`src/rtl/mult_pkg.sv`:
```
// ============================================================================
// mult_pkg : shared state encoding and default width for the multiplier
// Rev 1.0  : initial release
// ============================================================================
`default_nettype none

package mult_pkg;

   localparam int MULT_WIDTH = 8;

   typedef enum logic [2:0] {
      IDLE  = 3'd0,
      CLEAR = 3'd1,
      ADD   = 3'd2,
      SHIFT = 3'd3,
      HOLD  = 3'd4
   } state_t;

endpackage

`default_nettype wire

```
`src/rtl/mult_iter_counter.sv`:
```
// ============================================================================
// mult_iter_counter : iteration counter for the add/shift sequence
// Rev 1.0  : initial release
// ============================================================================
`default_nettype none

module mult_iter_counter
   import mult_pkg::*;
#(
   parameter  int WIDTH = MULT_WIDTH,
   localparam int CW    = (WIDTH > 1) ? $clog2(WIDTH) : 1
) (
   input  logic          clk,
   input  logic          rst,
   input  logic          clr,
   input  logic          inc,
   output logic [CW-1:0] count,
   output logic          last
);

   always_ff @(posedge clk) begin
      if (rst || clr)
         count <= '0;
      else if (inc)
         count <= count + CW'(1);
   end

   assign last = (count == CW'(WIDTH - 1));

endmodule

`default_nettype wire

```
`src/rtl/mult_seq_ctrl.sv`:
```
// ============================================================================
// mult_seq_ctrl : sequencing FSM producing datapath strobes for the
//                 signed add-shift multiplier
// Rev 1.0  : initial release
// ============================================================================
`default_nettype none

module mult_seq_ctrl
   import mult_pkg::*;
#(
   parameter  int WIDTH = MULT_WIDTH,
   localparam int CW    = (WIDTH > 1) ? $clog2(WIDTH) : 1
) (
   input  logic Clk,
   input  logic Reset,
   input  logic Run,
   input  logic ClearA_LoadB,
   input  logic M,
   output logic ClearAX,
   output logic LoadB,
   output logic Add,
   output logic Sub,
   output logic Shift,
   output logic Busy,
   output logic Done
);

   state_t          state;
   state_t          state_next;
   logic            cnt_clr;
   logic            cnt_inc;
   logic [CW-1:0]   count;
   logic            last;

   mult_iter_counter #(
      .WIDTH (WIDTH)
   ) u_counter (
      .clk   (Clk),
      .rst   (Reset),
      .clr   (cnt_clr),
      .inc   (cnt_inc),
      .count (count),
      .last  (last)
   );

   always_ff @(posedge Clk) begin
      if (Reset)
         state <= IDLE;
      else
         state <= state_next;
   end

   always_comb begin
      state_next = state;
      ClearAX    = 1'b0;
      LoadB      = 1'b0;
      Add        = 1'b0;
      Sub        = 1'b0;
      Shift      = 1'b0;
      Busy       = 1'b0;
      Done       = 1'b0;
      cnt_clr    = 1'b0;
      cnt_inc    = 1'b0;

      case (state)
         IDLE: begin
            // Load request outranks a start request in the same cycle.
            if (!ClearA_LoadB) begin
               ClearAX = 1'b1;
               LoadB   = 1'b1;
            end else if (!Run) begin
               state_next = CLEAR;
            end
         end
         CLEAR: begin
            ClearAX    = 1'b1;
            Busy       = 1'b1;
            cnt_clr    = 1'b1;
            state_next = ADD;
         end
         ADD: begin
            // The final multiplier bit carries negative weight, so it subtracts.
            Busy       = 1'b1;
            Add        = M & (count != CW'(WIDTH - 1));
            Sub        = M & last;
            state_next = SHIFT;
         end
         SHIFT: begin
            Busy  = 1'b1;
            Shift = 1'b1;
            if (last) begin
               state_next = HOLD;
            end else begin
               cnt_inc    = 1'b1;
               state_next = ADD;
            end
         end
         HOLD: begin
            Done = 1'b1;
            if (Run)
               state_next = IDLE;
         end
         default: begin
            state_next = IDLE;
         end
      endcase
   end

endmodule

`default_nettype wire

```
`config.mk`:
```
export PLATFORM = ihp-sg13g2
export DESIGN_NAME = mult_seq_ctrl
export DESIGN_NICKNAME = d
export VERILOG_FILES = /design/src/rtl/mult_pkg.sv /design/src/rtl/mult_iter_counter.sv /design/src/rtl/mult_seq_ctrl.sv
export SDC_FILE = /design/constraint.sdc
export NUM_CORES = 1
export LEC_CHECK = 0
export ABC_CLOCK_PERIOD_IN_PS = 1300
export BUFFER_PORTS_ARGS = -buffer_cell sg13g2_buf_2
export CORE_AREA = 30 30 93 96
export CTS_BUF_LIST = sg13g2_buf_4
export DETAILED_ROUTE_END_ITERATION = 8
export DIE_AREA = 0 0 123 126
export HOLD_SLACK_MARGIN = 0.05
export MAX_ROUTING_LAYER = Metal4
export SLEW_MARGIN = 20
export SYNTH_ARGS = -nofsm -noshare
export SYNTH_HDL_FRONTEND = slang
export SYNTH_SLANG_ARGS = --single-unit
```
`constraint.sdc`:
```
create_clock -name Clk -period 1.3 [get_ports Clk]
set_clock_uncertainty 0.05 [all_clocks]
set_input_delay 0.13 -clock Clk [delete_from_list [all_inputs] [get_ports Clk]]
set_output_delay 0.13 -clock Clk [all_outputs]
set_load 0.01 [all_outputs]
```
## After elaboration in Yosys (flattened, before gate mapping)

Index checks and enable logic that the tools add are counted.

- Register bits: 6
- Latch bits: 0
- Memory bits (writable): 0
- ROM bits: 0
- Logic and storage cells: 34
- Memories: 0

- Add/sub/neg operators: 1
- Multiply operators: 0
- Div/mod/pow operators: 0
- Magnitude comparators: 0
- Eq/ne operators: 9
- Shift operators: 0
- Multiplexer cells: 16
- Bitwise logic cells: 2
- Reductions and logical operators: 4

Operator list:

| kind | number |
|---|---|
| 3-bit case mux with 5 select lines | 1 |
| 3-bit two-way mux | 4 |
| 1-bit two-way mux | 10 |
| 3-bit by 2-bit equality test with 1-bit output (second input constant) | 2 |
| 3-bit equality test (second input constant) | 2 |
| 2-bit inequality test (second input constant) | 3 |
| 3-bit by 1-bit adder with 3-bit output (second input constant) | 1 |
| 3-bit by 1-bit equality test with 1-bit output (second input constant) | 1 |
| 3-bit logical NOT | 1 |
| 3-bit inequality test (second input constant) | 1 |
| 3-bit AND reduction | 1 |
| 3-bit OR reduction | 1 |
| 1-bit AND | 2 |
| 1-bit case mux with 2 select lines | 1 |
| 1-bit logical OR | 1 |

## Logic depth before layout (Yosys ltp)

Gate-level depths: netlist of run 1.

- Word-level depth: 3
- Depth in mapped cells: 4

## Hierarchy

A second synthesis of run 1 with hierarchy kept.

- Cell total of the unflattened synthesis: 40
- Area, all modules: 627.8 µm²

Modules (own cells, without submodules):

| module | times used | cells an instance | area an instance (µm²) |
|---|---|---|---|
| mult_seq_ctrl | 1 | 27 | 366.5 |
| mult_iter_counter | 1 | 13 | 261.3 |

## Worst setup path before layout of run 1

Ideal clock, no wire load.

- Path type: register to register
- Start: register state[1]
- End: register state[2]
- Library setup time: 0.120 ns
- Data arrival time: 0.549 ns
- Required time: 1.130 ns
- Setup slack: 0.581 ns
- Cell stages (with the launch flop): 4
- Clock period less this slack: 0.719 ns
- Cell sequence: dfrbpq_1 > nand3b_1 > or2_1 > a21oi_2

- Cells in the longest elaborated chain, start to end: 3
- Elaborated cells on any way between the ends: 10
- Those cells by class: 7 x eq/ne; 1 x mux; 2 x reduce/logical

RTL lines:

| element | RTL line | source |
|---|---|---|
| start: declaration | mult_seq_ctrl.sv:28 | `state_t state;` |
| start signal: assignment | mult_seq_ctrl.sv:50 | `state <= state_next;` |
| 3-bit equality test / 3-bit logical NOT (equally long branches) | mult_seq_ctrl.sv:65 | `case (state)` |
| 2-bit inequality test (no source line) | n/a |  |
| 3-bit AND reduction (no source line) | n/a |  |

Parallel ways exist; a longest one is shown, timed or not.
A chain may end at the register's enable or synchronous reset.

## Worst setup path in the final report of run 1

- Start: register state[2]
- End: output port Sub

- Cells in the longest elaborated chain, start to end: 2

RTL lines:

| element | RTL line | source |
|---|---|---|
| 3-bit by 2-bit equality test with 1-bit output | mult_seq_ctrl.sv:65 |  |
| 1-bit two-way mux | mult_seq_ctrl.sv:65 |  |
| end: declaration | mult_seq_ctrl.sv:22 | `output logic Sub,` |

Every way passes these cells.

==> results of run 1 <==
## routing by layer
| metal | vias to the layer above | global-route usage (%) | wire length (µm) |
|---|---|---|---|
| Metal1 | 193 | - | - |
| Metal5 | - | - | 0 |
| Metal2 | 150 | 2.48 | 607 |
| Metal4 | 0 | 0 | 0 |
| Metal3 | 0 | 2.66 | 763 |
## sequential cells by signal, summed over array words and instances, names as in the netlist
signal           flops
state                3
u_counter.count      3
## kinds of logic after synthesis
family,count (synthesis)
buf+inv,5
other cells,1
flops,6
simple gates,25
compound gates,8
## power by group through the flow
| stage | registers [mW] | logic [mW] | clock network, mW |
|---|---|---|---|
| finish | 0.260 | 0.0391 | 0.129 |
| global route | 0.261 | 0.0445 | 0.142 |
| CTS | 0.260 | 0.0396 | 0.133 |
| detailed placement | 0.263 | 0.0394 | 0 |
| global placement | 0.263 | 0.0386 | 0 |
| floorplan | 0.263 | 0.0189 | 0 |
## worst max-delay path: stages (launching register included)
cell and delay, ns:
dfrbpq_1 0.20, buf_1 0.14, inv_1 0.05, nand4_1 0.14
nor2_1 0.08, buf_2 0.10
## cell usage in the layout (no fill, tap or decap)
cell	Yosys	final
buf_1	0	2
nand3b_1	2	2
nor3_1	2	2
buf_4	0	3
nor4_1	3	3
nand2b_1	1	1
buf_2	0	11
nor2b_2	1	1
nor2_1	5	5
and2_1	2	2
nand4_1	1	1
a21oi_2	1	1
nand2_1	3	3
or2_1	2	2
a21o_1	1	1
dfrbpq_1	6	6
tiehi	1	6
a21oi_1	6	6
nand3_1	2	2
nor2b_1	1	1
inv_1	4	4
## worst max path at each step
| stage | startpoint | end | slack [ns] |
|---|---|---|---|
| 2_1_floorplan | state[1]$_SDFFE_PP0P_ | state[2]$_SDFFE_PP0P_ | 0.58 |
| 3_3_place_gp | state[2]$_SDFFE_PP0P_ | Add | 0.44 |
| 3_5_place_dp | state[2]$_SDFFE_PP0P_ | Add | 0.43 |
| 4_1_cts | state[2]$_SDFFE_PP0P_ | Add | 0.24 |
| 5_1_grt | state[2]$_SDFFE_PP0P_ | Sub | 0.18 |
| 6_report | state[2]$_SDFFE_PP0P_ | Sub | 0.24 |
## cell type report
cell class | instances | area [µm²] | area share (%)
Multi-Input combinational cell | 33 | 312 | 37.6
Inverter | 4 | 21.8 | 2.63
Sequential cell | 6 | 294 | 35.4
Timing Repair Buffer | 13 | 114 | 13.8
Tie cell | 6 | 43.5 | 5.25
Clock buffer | 3 | 43.5 | 5.25
==> metrics, run 1 <==
status=completed; HPWL after DPL=between 1 and 1.5 mm; Synth warnings=1; Setup violations, final=0; Slew HR=93.0%; # Taps=0; Fillers=about 290; post-place setup slack=0.426 ns; Fin Setup TNS=0 ns; compound-cell area share of the yosys netlist=between 10% and 20%; Initial Util=16.4%; deepest clock path buffer count=2; total CTS buffers=3; Via density=around 5.3; Avg WL per Cell=21.1 µm; Critical R2R Launch=state[1]$_SDFFE_PP0P_; post-cts sizing count=0; register area share after synthesis=between 40% and 50%; Residual DRC=0; Avg Inst Size Synth=between 10 and 15 µm²; XOR/XNOR Fraction of Synth Area=0%; FP Rows=17; FMAX=around 940 MHz; detailed router's first-iteration violation count=11; Total Routing Usage GR=under 10%; gpl congestion=a little under 0.7; worst setup slack after layout=0.240 ns; CTS tree=done; Post-Syn Area=approximately 660 µm²; total power=between 400 and 500 µW; Sequential Power Share=between 60% and 70%; Distinct cells, synth=19; P per Cell Area=between 500 and 600 nW/µm²; Placed Area=just under 800 µm²; Clk network pwr share=between 30% and 40%; Post-Route WL=1.37 mm; Gate power share=between 9 and 10%; Final min period=approximately 1.1 ns; peak supply drop=0.00152 V; critical path arrival=0.88 ns; Hold Crit Class=in2reg; post-synth top area cell=dfrbpq_1; post-synth top area share=between 40% and 50%; max-slew violations=0; RR Endpoint=state[2]$_SDFFE_PP0P_; Hold Crit Depth=2; layout cell share with drive strength beyond 1=24.6%; H-tree depth=1; Post-Layout Cell Count=65; clock network latency to the later pin of the worst-skew pair=around 0.16 ns; final-stage net count=about 70; final core occ=about a fifth; worst path required time=1.12 ns; Final Hold Fails=0; initial antenna violation count=0; I/O pins=12; RSZ-0062 raised after global routing=false; vias=between 300 and 400; Post-CTS Hold Buffers=0; most frequent cells after synthesis=6 x a21oi_1, 6 x dfrbpq_1, 5 x nor2_1; max-fanout violation count=0; DIE HEIGHT=126 µm; CP Class=reg2out; R2R cell count=4; first-pass GRT wire length=between 2 and 2.5 mm; Final Instance Area=about 830 µm²; CP endpoint kind=primary output; drt first pass iters=2; simple-gate area share of the yosys netlist=35.0%; worst slew pin tran=about 0.18 ns; Routed Antenna Nets=0; Main synth FF type=dfrbpq_1; Cells after Synth=45; Area Overhead vs Synth=25.9%; hold path startpoint=Reset; Switching Fraction=about 16%; global route overflow=0; Worst Hold Path EP=state[2]$_SDFFE_PP0P_; post-synthesis register bit count=6; die width=about 120 µm; top area cells in the synthesized netlist=dfrbpq_1 45%, a21oi_1 8.3%, nor2_1 5.5%; Fin Hold WS=a little under 0.08 ns; TritonCTS Sinks=6; mux contribution to synthesized area=0%; die area=between 15000 and 20000 µm²; clk root buf=buf_4; core area=4010 µm²; vias in the first global route=361; Critical Path Fanout Max=8; setup bufs post-CTS=0; Int Power=357 µW; R2R Setup Slk=between 0.4 and 0.5 ns; Max-Cap Viols=0; Tcrit/Tclk final=between 80% and 90%; P_leak=around 200 nW; IO Port Bufs=11; CTS clk-pin slew, worst paths=approximately 0.030 ns; Post-Place Cells=just over 60; main combinational cell family by area after synthesis=simple AND/OR/NAND/NOR gates; diode count=0; Switching Power=approximately 71 µW; startpoint types=flip-flop; largest net degree at the start of global routing=9
No activity file was read; power rests on OpenSTA's default activity.
==> inputs of run 2 (changes only) <==
Settings changed: ABC_AREA set to 1, ABC_CLOCK_PERIOD_IN_PS 1300 to 1090.
Clock period 1.3 ns to 1.09 ns, I/O delays scaled along.
==> metrics, run 2 <==
CTS clk-pin slew, worst paths=0.03 ns (about the same); Via density=4.93 (was 5.28); IO Port Bufs=11 (unchanged); HPWL after DPL=1.23 mm (was 1.11 mm); top-count cell post-synth=inv_1; first-pass GRT wire length=2.29 mm (was 2.10 mm); max-slew violations=0 (unchanged); vias in the first global route=401 (was 361); worst path required time=0.93 ns (was 1.12 ns); Slew HR=91.2% (was 93.0%); Initial Util=16.7% (was 16.4%); Critical Path Fanout Max=5 (was 8); Gate power share=16.3% (was 9.1%); Fin Setup TNS=0 ns (unchanged); post-place setup slack=0.200 ns (was 0.426 ns); RSZ-0062 raised after global routing=false (unchanged); most common cell after layout, fill and taps aside=buf_2 (unchanged); Main synth FF type=dfrbpq_1 (unchanged); startpoint types=flip-flop (unchanged); Residual DRC=0 (unchanged); Avg Inst Size Synth=12.4 µm² (was 14.6 µm²); largest net degree at the start of global routing=8 (was 9); Total Routing Usage GR=1.93% (was 1.80%); uppermost routed layer=Metal4 (was Metal3); P_leak=195 nW (was 200 nW); Metal4 Wirelength=9 µm (was 0 µm); max-fanout violation count=0 (unchanged); Post-Syn Area=671 µm² (was 659 µm²); Post-Place Cells=70 (was 62); DIE HEIGHT=126 µm (unchanged); drt first pass iters=4 (was 2); hold path startpoint=Run (was Reset); final-stage net count=81 (was 72); biggest regs=state x3, u_counter.count x3 (unchanged); FP Rows=17 (unchanged); layout cell share with drive strength beyond 1=27.0% (was 24.6%); Critical R2R Launch=state[0]$_SDFFE_PP0P_ (was state[1]$_SDFFE_PP0P_); clk root buf=buf_4 (unchanged); diode count=0 (unchanged); die area=15500 µm² (unchanged); worst slew pin tran=0.220 ns (was 0.176 ns); H-tree depth=1 (unchanged); Routed Antenna Nets=0 (unchanged); top area cells in the synthesized netlist=dfrbpq_1 44%, nand3_1 9.5%, nor2_1 8.6% (was dfrbpq_1 45%, a21oi_1 8.3%, nor2_1 5.5%); peak supply drop=0.00358 V (was 0.00152 V); I/O pins=12 (unchanged); critical path arrival=0.84 ns (was 0.88 ns); Clk network pwr share=26.4% (was 30.0%); worst setup slack after layout=0.0879 ns (was 0.240 ns); Switching Power=113 µW (was 70.6 µW); detailed router's first-iteration violation count=13 (was 11); Int Power=454 µW (was 357 µW); CP Class=reg2out (unchanged); post-synth top area cell=dfrbpq_1 (unchanged); commonest non-fill, non-tap cells in the layout=11 x buf_2, 10 x inv_1, 7 x nand3_1, 7 x nor2_1 (was 11 x buf_2, 6 x a21oi_1, 6 x dfrbpq_1, 6 x tiehi, 5 x nor2_1); FMAX=approximately 1000 MHz; initial antenna violation count=0 (unchanged); WL Metal2=599 µm (was 607 µm); status=completed (unchanged); Fillers=310 (was 294); Switching Fraction=19.9% (was 16.5%); gpl congestion=0.635 (was 0.680); Sequential Power Share=57.4% (was 60.8%); P per Cell Area=651 nW/µm² (was 516 nW/µm²); Final min period=about 1 ns; Post-Route WL=1.41 mm (was 1.37 mm); Tcrit/Tclk final=91.9%; die width=123 µm (unchanged); Metal3 routed WL=798 µm (was 763 µm); Setup violations, final=0 (unchanged); Max-Cap Viols=0 (unchanged); core area=4010 µm² (unchanged); Distinct cells, synth=14 (was 19); vias=365 (was 343); most frequent cells after synthesis=10 x inv_1, 8 x nor2_1, 7 x nand3_1 (was 6 x a21oi_1, 6 x dfrbpq_1, 5 x nor2_1); Final Hold Fails=0 (unchanged); clock network latency to the later pin of the worst-skew pair=0.16 ns (about the same); total power=567 µW (was 428 µW); Cells after Synth=54 (was 45); TritonCTS Sinks=6 (unchanged); total CTS buffers=3 (unchanged); post-synthesis register bit count=6 (unchanged); register area share after synthesis=43.8% (was 44.6%); # Taps=0 (unchanged); CTS tree=done (unchanged); CP endpoint kind=primary output (unchanged); Synth warnings=1 (unchanged); Worst Setup SP=state[0]$_SDFFE_PP0P_ (was state[2]$_SDFFE_PP0P_); Area Overhead vs Synth=29.7% (was 25.9%); Post-Layout Cell Count=74 (was 65); Hold Crit Class=in2reg (unchanged); post-synth top area share=43.8% (was 44.6%); final core occ=21.7% (was 20.7%); Avg WL per Cell=19.0 µm (was 21.1 µm); global route overflow=0 (unchanged); deepest clock path buffer count=2 (unchanged)
run 2: cell count changes after synthesis, sizes merged, moves of 3 or more:
cell	previous run	this run
a21oi	7	4
nand3	2	7
nand2	3	7
nor4	3	0
inv	4	12
nor2	5	10
run 2: per-layer routing:
layer   GRT usage, %  vias to the layer above
Metal5             -                        -
Metal4             0                        0
Metal3          2.93                        4
Metal2          2.54                      155
Metal1             -                      206
run 2: layout make-up:
cell class | count | area (µm²) | area share, %
Clock buffer | 3 | 43.5 | 5.00
Inverter | 12 | 72.6 | 8.33
Multi-Input combinational cell | 35 | 301 | 34.6
Sequential cell | 6 | 294 | 33.8
Tie cell | 6 | 43.5 | 5.00
Timing Repair Buffer | 12 | 116 | 13.3
run 2: cells by family (layout without fill, tap and decap cells):
| logic type | after synthesis | count (layout) | share of synthesized area, % |
|---|---|---|---|
| AO/OA/AOI/OAI | 6 | 6 | 8.11 |
| other | 1 | 6 | 1.08 |
| AND/OR/NAND/NOR | 29 | 29 | 36.2 |
| flip-flops | 6 | 6 | 43.8 |
| buffers and inverters | 12 | 27 | 10.8 |
run 2: timing repair:
item	4_1_cts	5_1_grt
gates resized for setup	0	1
hold buffers	1	0
setup buffers	0	0
endpoints found under the hold margin	3	0
endpoints found under the setup margin	0	3
run 2: through the flow:
| stage | instance area [µm²] | hold WS [ns] |
|---|---|---|
| after floorplan | 708 | 0.112 |
| after global placement | 807 | 0.198 |
| after detailed placement | 807 | 0.200 |
| after CTS | 867 | 0.153 |
| after global routing | 871 | 0.165 |
| final | 871 | 0.154 |
run 2: final timing paths:
kind                                      to  slack (ns)  cells after the start
max                                  ClearAX        0.09                      5
min                    state[2]$_SDFFE_PP0P_        0.15                      4
max reg2reg  u_counter.count[0]$_SDFFE_PP0P_        0.26                      5
min reg2reg  u_counter.count[2]$_SDFFE_PP0P_        0.23                      2
run 2: worst max-delay path, stage by stage, from the launching register on:
cell,delay (ns)
dfrbpq_1,0.23
inv_1,0.05
nor3_1,0.19
inv_1,0.07
o21ai_1,0.05
buf_2,0.11
run 2: power by group through the flow:
stage / clock network (mW) / registers [mW] / logic, mW
global route: 0.162 / 0.326 / 0.104
detailed placement: 0 / 0.327 / 0.0901
global placement: 0 / 0.327 / 0.0880
finish: 0.149 / 0.325 / 0.0922
CTS: 0.154 / 0.324 / 0.0928
floorplan: 0 / 0.325 / 0.0516
==> inputs of run 3 (changes only) <==
Settings changed: BUFFER_PORTS_ARGS -buffer_cell sg13g2_buf_2 to -buffer_cell sg13g2_buf_1.
==> metrics, run 3 (same netlist as run 2, synthesis figures left out) <==
status=completed (unchanged); startpoint types=flip-flop (unchanged); R2R Setup Slk=0.26 ns (about the same); Gate power share=14.6% (was 16.3%); die width=123 µm (unchanged); Total Routing Usage GR=1.81% (was 1.93%); I/O pins=12 (unchanged); drt first pass iters=4 (unchanged); most common cell after layout, fill and taps aside=buf_1 (was buf_2); Hold Crit Class=in2reg (unchanged); critical path arrival=0.82 ns (was 0.84 ns); setup bufs post-CTS=0 (unchanged); Fillers=297 (was 310); P_leak=199 nW (was 195 nW); P per Cell Area=660 nW/µm² (was 651 nW/µm²); Sequential Power Share=59.0% (was 57.4%); Critical Path Fanout Max=5 (unchanged); CTS tree=done (unchanged); Placed Area=787 µm² (was 807 µm²); worst path required time=0.93 ns (about the same); Routed Antenna Nets=0 (unchanged); core area=4010 µm² (unchanged); Post-Route WL=1.31 mm (was 1.41 mm); Fin Setup TNS=0 ns (unchanged); vias in the first global route=384 (was 401); hold path startpoint=Reset (was Run); Int Power=445 µW (was 454 µW); Slew HR=91.7% (was 91.2%); initial antenna violation count=0 (unchanged); deepest clock path buffer count=2 (unchanged); die area=15500 µm² (unchanged); Initial Util=16.7% (unchanged); Final Hold Fails=0 (unchanged); max-fanout violation count=0 (unchanged); RSZ-0062 raised after global routing=false (unchanged); diode count=0 (unchanged); IO Port Bufs=11 (unchanged); Final min period=0.980 ns (was 1.00 ns); biggest regs=state x3, u_counter.count x3 (unchanged); Via density=4.96 (was 4.93); clock network latency to the later pin of the worst-skew pair=0.15 ns (was 0.16 ns); Worst Hold Path EP=state[2]$_SDFFE_PP0P_ (unchanged); worst slew pin tran=0.209 ns (was 0.220 ns); DIE HEIGHT=126 µm (unchanged); Clk network pwr share=26.5% (was 26.4%); layout cell share with drive strength beyond 1=12.3% (was 27.0%); gpl congestion=0.636 (was 0.635); clk root buf=buf_4 (unchanged); Critical R2R Launch=state[0]$_SDFFE_PP0P_ (unchanged); detailed router's first-iteration violation count=16 (was 13); Area Overhead vs Synth=24.3% (was 29.7%); CP Class=reg2out (unchanged); max-slew violations=0 (unchanged); Residual DRC=0 (unchanged); Switching Power=105 µW (was 113 µW); FMAX=1020 MHz (was 998 MHz); global route overflow=0 (unchanged); CTS clk-pin slew, worst paths=0.03 ns (about the same); commonest non-fill, non-tap cells in the layout=11 x buf_1, 10 x inv_1, 7 x nand3_1, 7 x nor2_1 (was 11 x buf_2, 10 x inv_1, 7 x nand3_1, 7 x nor2_1); final-stage net count=80 (was 81); Max-Cap Viols=0 (unchanged); R2R cell count=5 (unchanged); Setup violations, final=0 (unchanged); RR Endpoint=u_counter.count[0]$_SDFFE_PP0P_ (unchanged); CP endpoint kind=primary output (unchanged); H-tree depth=1 (unchanged); total CTS buffers=3 (unchanged); Avg WL per Cell=17.9 µm (was 19.0 µm); Hold Crit Depth=2 (was 4); HPWL after DPL=1.19 mm (was 1.23 mm); TritonCTS Sinks=6 (unchanged); largest net degree at the start of global routing=8 (unchanged); peak supply drop=0.00734 V (was 0.00358 V); Switching Fraction=19.1% (was 19.9%); Tcrit/Tclk final=89.9% (was 91.9%); first-pass GRT wire length=2.17 mm (was 2.29 mm); FP Rows=17 (unchanged); vias=362 (was 365); # Taps=0 (unchanged); Final Instance Area=835 µm² (was 871 µm²)
[run 3: cell count changes in the layout (fill, tap and decap cells not counted)]
cell,delta
dlygate4sd3_1,-1
buf_1,+11
buf_2,-11
[run 3: worst max path at each step]
| stage | end | slack [ns] | from |
|---|---|---|---|
| after floorplan | u_counter.count[1]$_SDFFE_PP0P_ | 0.35 | state[1]$_SDFFE_PP0P_ |
| after global placement | Sub | 0.23 | state[2]$_SDFFE_PP0P_ |
| after detailed placement | Sub | 0.20 | state[2]$_SDFFE_PP0P_ |
| after CTS | Sub | 0.03 | state[2]$_SDFFE_PP0P_ |
| after global routing | ClearAX | 0.02 | state[0]$_SDFFE_PP0P_ |
| final | ClearAX | 0.11 | state[0]$_SDFFE_PP0P_ |
[run 3: cell type report]
type / count / area, µm² / area share [%]
clock buffers: 3 / 43.5 / 5.22
multi-input cells: 35 / 301 / 36.1
tie cells: 6 / 43.5 / 5.22
repair buffers: 11 / 79.8 / 9.57
flip-flops and latches: 6 / 294 / 35.2
inverters: 12 / 72.6 / 8.70
[run 3: worst max-delay path: stages (launching register included)]
cell      delay, ns
dfrbpq_1       0.22
inv_1          0.05
nor3_1         0.18
inv_1          0.07
o21ai_1        0.04
buf_1          0.11
[run 3: what timing repair did]
item / CTS / global route
gates resized for setup: 0 / 1
endpoints found under the setup margin: 0 / 3
hold buffers: 0 / 0
[run 3: metal layers]
metal,GRT usage (%),routed length (µm)
Metal5,-,0
Metal4,0,0
Metal3,2.81,781
Metal2,2.30,527
[run 3: through the flow]
stage | worst slack [ns] | hold slack (ns) | total power, mW | utilization [%] | cells
floorplan | 0.353 | 0.112 | 0.377 | - | 59
global placement | 0.232 | 0.220 | 0.408 | 19.6 | 70
detailed placement | 0.198 | 0.224 | 0.409 | 19.6 | 70
CTS | 0.0262 | 0.0605 | 0.556 | 20.7 | 73
global route | 0.0153 | 0.0674 | 0.578 | 20.8 | 73
finish | 0.110 | 0.0615 | 0.550 | 20.8 | 73
[run 3: power by group through the flow]
| stage | clock [mW] | sequential [mW] | combinational, mW |
|---|---|---|---|
| 2_1_floorplan | 0 | 0.325 | 0.0516 |
| 3_3_place_gp | 0 | 0.327 | 0.0807 |
| 3_5_place_dp | 0 | 0.327 | 0.0821 |
| 4_1_cts | 0.150 | 0.324 | 0.0823 |
| 5_1_grt | 0.158 | 0.326 | 0.0936 |
| 6_report | 0.146 | 0.325 | 0.0801 |
